## src/rtl/uart_tx.sv

```systemverilog
// uart_tx: buffered 8N1 serial transmitter with a circular FIFO.
// Ports: Clk, Reset (sync, high), data_in/WR in; TX, busy, full, empty, ovf out.
module uart_tx #(
  parameter int unsigned BAUD_DIV = 2603,
  parameter int unsigned DEPTH    = 4
) (
  input  logic       Clk,
  input  logic       Reset,
  input  logic [7:0] data_in,
  input  logic       WR,
  output logic       TX,
  output logic       busy,
  output logic       full,
  output logic       empty,
  output logic       ovf
);

  localparam int unsigned AW = $clog2(DEPTH);
  localparam int unsigned CW = AW + 1;
  localparam logic [12:0] BAUD_LAST = 13'(BAUD_DIV - 1);

  typedef enum logic [1:0] {
    IDLE,
    START,
    DATA,
    STOP
  } state_e;

  state_e      state_q;
  logic [12:0] baud_q;
  logic [2:0]  bit_q;
  logic [7:0]  shift_q;
  logic        tx_q;

  logic [7:0]    mem_q [DEPTH];
  logic [AW-1:0] rd_q;
  logic [AW-1:0] wr_q;
  logic [CW-1:0] cnt_q;
  logic [CW-1:0] cnt_d;
  logic          ovf_q;

  logic baud_wrap;
  logic pop;
  logic push;

  assign empty     = (cnt_q == '0);
  assign full      = (cnt_q == CW'(DEPTH));
  assign baud_wrap = (baud_q == BAUD_LAST);

  // Head is consumed on leaving IDLE or at the end of a stop bit.
  assign pop  = !empty &&
                ((state_q == IDLE) ||
                 ((state_q == STOP) && baud_wrap));
  // Full is the registered state: a write at full drops even if a pop
  // frees a slot in the same cycle.
  assign push = WR && !full;

  always_comb begin
    cnt_d = cnt_q;
    unique case ({push, pop})
      2'b10:   cnt_d = cnt_q + 1'b1;
      2'b01:   cnt_d = cnt_q - 1'b1;
      default: cnt_d = cnt_q;
    endcase
  end

  always_ff @(posedge Clk) begin
    if (push) begin
      mem_q[wr_q] <= data_in;
    end
  end

  always_ff @(posedge Clk) begin
    if (Reset) begin
      rd_q  <= '0;
      wr_q  <= '0;
      cnt_q <= '0;
      ovf_q <= 1'b0;
    end else begin
      cnt_q <= cnt_d;
      if (push) begin
        wr_q <= wr_q + 1'b1;
      end
      if (pop) begin
        rd_q <= rd_q + 1'b1;
      end
      if (WR && full) begin
        ovf_q <= 1'b1;
      end
    end
  end

  // TX is registered from the current state, so the line trails the
  // state by one cycle; every bit still lasts BAUD_DIV cycles.
  always_ff @(posedge Clk) begin
    if (Reset) begin
      state_q <= IDLE;
      baud_q  <= '0;
      bit_q   <= '0;
      shift_q <= '0;
      tx_q    <= 1'b1;
    end else begin
      unique case (state_q)
        IDLE: begin
          tx_q   <= 1'b1;
          baud_q <= '0;
          if (!empty) begin
            shift_q <= mem_q[rd_q];
            state_q <= START;
          end
        end
        START: begin
          tx_q <= 1'b0;
          if (baud_wrap) begin
            baud_q  <= '0;
            bit_q   <= '0;
            state_q <= DATA;
          end else begin
            baud_q <= baud_q + 1'b1;
          end
        end
        DATA: begin
          tx_q <= shift_q[0];
          if (baud_wrap) begin
            baud_q  <= '0;
            shift_q <= shift_q >> 1;
            if (bit_q == 3'd7) begin
              state_q <= STOP;
            end else begin
              bit_q <= bit_q + 1'b1;
            end
          end else begin
            baud_q <= baud_q + 1'b1;
          end
        end
        STOP: begin
          tx_q <= 1'b1;
          if (baud_wrap) begin
            baud_q <= '0;
            if (!empty) begin
              shift_q <= mem_q[rd_q];
              state_q <= START;
            end else begin
              state_q <= IDLE;
            end
          end else begin
            baud_q <= baud_q + 1'b1;
          end
        end
        default: begin
          tx_q    <= 1'b1;
          baud_q  <= '0;
          state_q <= IDLE;
        end
      endcase
    end
  end

  assign TX   = tx_q;
  assign busy = (state_q != IDLE);
  assign ovf  = ovf_q;

endmodule

```

## config.mk

```make
export PLATFORM = asap7
export DESIGN_NAME = uart_tx
export DESIGN_NICKNAME = d
export VERILOG_FILES = /design/src/rtl/uart_tx.sv
export SDC_FILE = /design/constraint.sdc
export NUM_CORES = 1
export LEC_CHECK = 0
export ABC_AREA = 1
export BUFFER_PORTS_ARGS = -buffer_cell BUFx2_ASAP7_75t_R
export CAP_MARGIN = 20
export CORE_MARGIN = 1
export CORE_UTILIZATION = 55
export CORNER = TC
export CTS_CLUSTER_SIZE = 40
export DETAILED_ROUTE_END_ITERATION = 12
export PLACE_DENSITY = 0.81
export SYNTH_ARGS = -nofsm -noshare
export SYNTH_HDL_FRONTEND = slang
export SYNTH_SLANG_ARGS = --single-unit
export TNS_END_PERCENT = 20
```

## constraint.sdc

```tcl
# times in ps, capacitances in fF
create_clock -name Clk -period 310 [get_ports Clk]
set_input_delay 62 -clock Clk [delete_from_list [all_inputs] [get_ports Clk]]
set_output_delay 62 -clock Clk [all_outputs]
set_load 1 [all_outputs]
```

# ---- Yosys cells after proc, flatten, opt, wreduce, memory -nomap -nowiden
# Memory sizes are Yosys's and may differ from the RTL's. A register that Yosys moved wholly into a read port is not among the register bits.
# Index checks and enable logic that the tools add are counted.
dict set report op_classes {
  div 0
  muxes 23
  bitwise 0
  magnitude_cmp 0
  n_mul 0
  eq_ne 14
  shifts 0
  n_reduce_logical 18
  addsub 6
}
# cell count
set op_table {}
lappend op_table {{$pmux W13 S2} 1}
lappend op_table {{$mux W8} 3}
lappend op_table {{$pmux W8 S3} 1}
lappend op_table {{$mux W2} 7}
lappend op_table {{$add A13 B1 Y13 const B} 1}
lappend op_table {{$eq A13 B12 Y1 const B} 1}
lappend op_table {{$mux W13} 1}
lappend op_table {{$ne A2 B2 Y1 const B} 6}
lappend op_table {{$pmux W3 S2} 2}
lappend op_table {{$mux W3} 3}
lappend op_table {{$pmux W2 S4} 1}
lappend op_table {{$add A3 B1 Y3 const B} 2}
lappend op_table {{$eq A2 B2 Y1 const B} 3}
lappend op_table {{$eq A3 B3 Y1 const B} 2}
lappend op_table {{$reduce_bool A2 Y1} 3}
lappend op_table {{$reduce_and A5 Y1} 1}
lappend op_table {{$add A2 B1 Y2 const B} 2}
lappend op_table {{$eq A2 B1 Y1 const B} 2}
lappend op_table {{$logic_and A1 B1 Y1} 4}
lappend op_table {{$reduce_and A4 Y1} 1}
lappend op_table {{$logic_not A3 Y1} 1}
lappend op_table {{$mux W1} 3}
lappend op_table {{$pmux W1 S3} 1}
lappend op_table {{$reduce_and A3 Y1} 1}
lappend op_table {{7 further kinds} 8}
dict set report totals {
  mem_bits_ro 0
  elab_cells 71
  register_bits 35
  in_bits 11
  memories 1
  mem_bits_rw 32
  output_inout_bits 5
  latchBits 0
}
# memory depth width read_ports rd_clocked_by_memory_dff wr line
set memory_table {}
lappend memory_table {mem_q 4 8 1 1 1 35} ;# logic [7:0] mem_q [DEPTH];

# ---- Longest topological paths before layout
dict set report depth {
  depth_word 6
  depth_mapped 10
  mapped_depth_nobuf 10
}

# ---- Least setup slack after synthesis
# OpenSTA, ideal clock, no wires.
dict set report synth_path {
  kind {register -> register}
  startpoint {register cnt_q[0]}
  endpoint {memory mem_q[3][7]}
  n_path_buf 2
  setup_slack_ps 37.7
  required_time_ps 292.5
  setup_ps 17.5
  path_stages_with_launch 9
  arrival_ps 254.8
  period_less_slack_ps 272.3
  path_cell_list {DFFHQNx1 AND2x4 INVx4 OAI21x1 OR3x1 BUFx6f BUFx12f NAND2x1 OA21x2}
}
dict set report synth_between {
  elab_chain_cells 5
}
# element line
set synth_rtl {}
lappend synth_rtl {{from (decl)} 38} ;# logic [CW-1:0] cnt_q;
lappend synth_rtl {{from (signal assigned)} 80} ;# cnt_q <= cnt_d;
lappend synth_rtl {{$eq A3 B3 Y1} 47} ;# assign full = (cnt_q == CW'(DEPTH));
lappend synth_rtl {{$logic_not A1 Y1} 56} ;# assign push = WR && !full;
lappend synth_rtl {{$logic_and A1 B1 Y1} 56}
lappend synth_rtl {{$mux W1} 68} ;# if (push) begin
lappend synth_rtl {{$mux W1 (not written as such)} 69} ;# mem_q[wr_q] <= data_in;
lappend synth_rtl {{to (decl)} 35}
# No other way between the ends.

# ---- Final worst setup path
dict set report layout_path {
  startpoint {register baud_q[9]}
  endpoint {register baud_q[5]}
}
dict set report layout_between {
  elab_chain_cells 3
}
# element line
set layout_rtl {}
lappend layout_rtl {{from (decl)} 30} ;# logic [12:0] baud_q;
lappend layout_rtl {{from (signal assigned)} 119} ;# baud_q <= baud_q + 1'b1;
lappend layout_rtl {{from (signal assigned)} 133} ;# baud_q <= baud_q + 1'b1;
lappend layout_rtl {{from (signal assigned)} 147} ;# baud_q <= baud_q + 1'b1;
lappend layout_rtl {{$eq A13 B12 Y1} 48} ;# assign baud_wrap = (baud_q == BAUD_LAST);
lappend layout_rtl {{$mux W13} {114, 124, 138}}
lappend layout_rtl {{$pmux W13 S2} 103} ;# unique case (state_q)
# No other way between the ends.
# A chain may end at the register's enable or synchronous reset.

==> impl_metrics.toml <==
[clocking]
cts_hold_buffers = 0
cts.path.max_buffers = 2
cts_made_buffers = 9
htree_levels = 3
clockRootBuffer = "BUFx2"
clock_latency_ps = 65
postCtsSetupBuffers = 0
cts_num_sinks = 69
cts_tree = "built"
clkTransAtPathRegs_ps = 40
post_cts_resized = 0

[timing]
finClkSkew_ps = 6.19
finalSetupViolCount = 0
tightest_slew_ps = 110
slew-limit-headroom = 0.657
drv_slew = 0
timing.final.crit_period_ps = 288
clock.fmax_ghz = 3.47
tns_ps = 0
fin_crit_sh = 0.930
rsz0062_at_grt = "false"
hold_viol = 0

[synth]
yosysMostFrequentCell = "DFFHQNx1"
synthTopCellsByCount = "DFFHQNx1, AO21x1, NAND2x1"
ys_seq_elements = 69
ys_warn_count = 1
postSynthCellCount = 378
yosysUniqueCellTypes = 29
async_reset_ff_frac = 0
seq_area_frac_synth = 0.406
yosys-top-cells-area = "DFFHQNx1, AO21x1, NAND2x1"
syn-cell-area_um2 = 49.5
post-synth-top-area-cell = "DFFHQNx1"
synth_top_area_frac = 0.406
synth_area_per_cell_um2 = 0.131
synthFlopType = "DFFHQNx1"
syn_nets = 389

[worst_hold_path]
hp-class = "in -> reg"

[setup_path]
arrival_ps = 339
crit_path_end_kind = "flop"
crit_fanout = 8
worst-setup-path-type = "reg -> reg"
startpoint_type = "flop"
worst-endpoint-required_ps = 361

[floorplanning]
die_w_um = 11.5
ios = 16
placementRows = 34
die-area_um2 = 132
core-area_um2 = 86.8
initial_core_util = 0.571
die_h_um = 11.5

[pwr]
ir_drop_mv = 6.21
power.total_mw = 1.25
power_leakage_nw = 45.2
combPwrFrac = 0.419
internal-power_uw = 803
swShare = 0.357
seqPwrFrac = 0.403
power_switching_uw = 447
power_frac_clock = 0.178
cellPowerDensity_nw_per_um2 = 23200

[run_status]
status = "completed"

[grt]
overflow = 0
first_global_vias = 2956
grt_max_degree = 18
grt_use_total = 0.0722
grt_pass1_wl_um = 1270

[finish]
n_fill_cell = 451
nets = 412
fin_cells = 474
drive_gt1_frac = 0.256
antenna_cells = 0
area_growth_syn_to_layout_pct = 8.65

[route]
wl_per_cell_um = 1.55
drt-pass1-iter-count = 4
drtIter0Drc = 73
vias_per_cell = 6.46
wl_um = 734
ant_nets = 0
drcViolationCount = 0
vias = 3064

[place]
dp_hpwl_um = 534
gp_congestion = 0.541
portBuffers = 15
dpl.cell_count = 458

[run]
maxCapViolations = 0
power groups by stage:
stage,Sequential (mW),Clock (mW),Combinational [mW]
6_report,0.504,0.222,0.524
3_3_place_gp,0.516,0,0.519
4_1_cts,0.504,0.224,0.526
2_1_floorplan,0.512,0,0.493
5_1_grt,0.510,0.234,0.551
3_5_place_dp,0.518,0,0.525
state kept, by name, summed over array words and instances, names as in the netlist, named ones only:
| name | cells |
|---|---|
| mem_q | 32 |
| baud_q | 13 |
| shift_q | 8 |
| bit_q | 3 |
| cnt_q | 3 |
| rd_q | 2 |
| state_q | 2 |
| wr_q | 2 |
| TX | 1 |
| ovf | 1 |
per-layer routing:
metal,share of wire,wire length (um),global-route usage,vias to the layer above
M7,0,0,0,-
M6,0,0,0,0
M5,0.026,19,0.0249,0
M4,0.063,46,0.0183,20
M3,0.51,371,0.145,111
M2,0.40,296,0.163,1638
M1,-,-,-,1295
area by class of cell:
type	instances	area, um2	area share
flip-flops and latches	69	20.1	0.374
clock buffers	13	1.85	0.0344
repair buffers	29	2.32	0.0431
multi-input cells	259	25.4	0.472
inverters	33	1.65	0.0306
clock inverters	3	0.525	0.00975
well taps	68	1.98	0.0368
per-stage QoR:
step           hold WS (ps)  utilization  instance area, um2  setup slack (ps)
2_1_floorplan          54.6            -                49.5              37.7
3_3_place_gp           57.0        0.593                51.5              32.7
3_5_place_dp           57.9        0.593                51.5              27.8
4_1_cts                14.3        0.621                53.8              22.2
5_1_grt                9.90        0.621                53.8              8.20
6_report               15.4        0.621                53.8              21.8
layout by cell type, fill, tap and decap left out, drive strengths merged, types with 2 or more instances in the layout:
| cell type | n |
|---|---|
| AOI21 | 15 |
| INV | 35 |
| AND3 | 20 |
| AO21 | 59 |
| OR3 | 14 |
| OA21 | 20 |
| NOR2 | 37 |
| OR2 | 3 |
| BUF | 42 |
| DFFHQN | 69 |
| AND2 | 9 |
| NAND2 | 55 |
| OR4 | 2 |
| OAI21 | 17 |
| AOI211 | 2 |
| NAND3 | 3 |
kinds of logic (layout without fill, tap and decap cells):
logic type	Yosys count	count (layout)	share of synthesized area
AND/OR/NAND/NOR	144	144	0.278
AO/OA/AOI/OAI	115	115	0.234
flip-flops	69	69	0.406
buffers and inverters	50	78	0.0815
critical path: stages, from the launching register on:
cell and delay (ps):
DFFHQNx1 71, NOR2x1 27, NAND2x1 18, NOR2x1 18, NAND2x2 25, NAND2x1 23
NOR2x1 29, BUFx3 34, AND3x1 27
final timing paths:
check | cells after the start | from | slack [ps] | to
setup / recovery | 8 | baud_q[9] | 22 | baud_q[5]
hold / removal | 2 | data_in[5] | 15 | mem_q[0][5]
setup reg to reg | 8 | baud_q[9] | 22 | baud_q[5]
hold reg to reg | 1 | bit_q[2] | 56 | bit_q[2]
No activity file was read; power rests on OpenSTA's default activity.
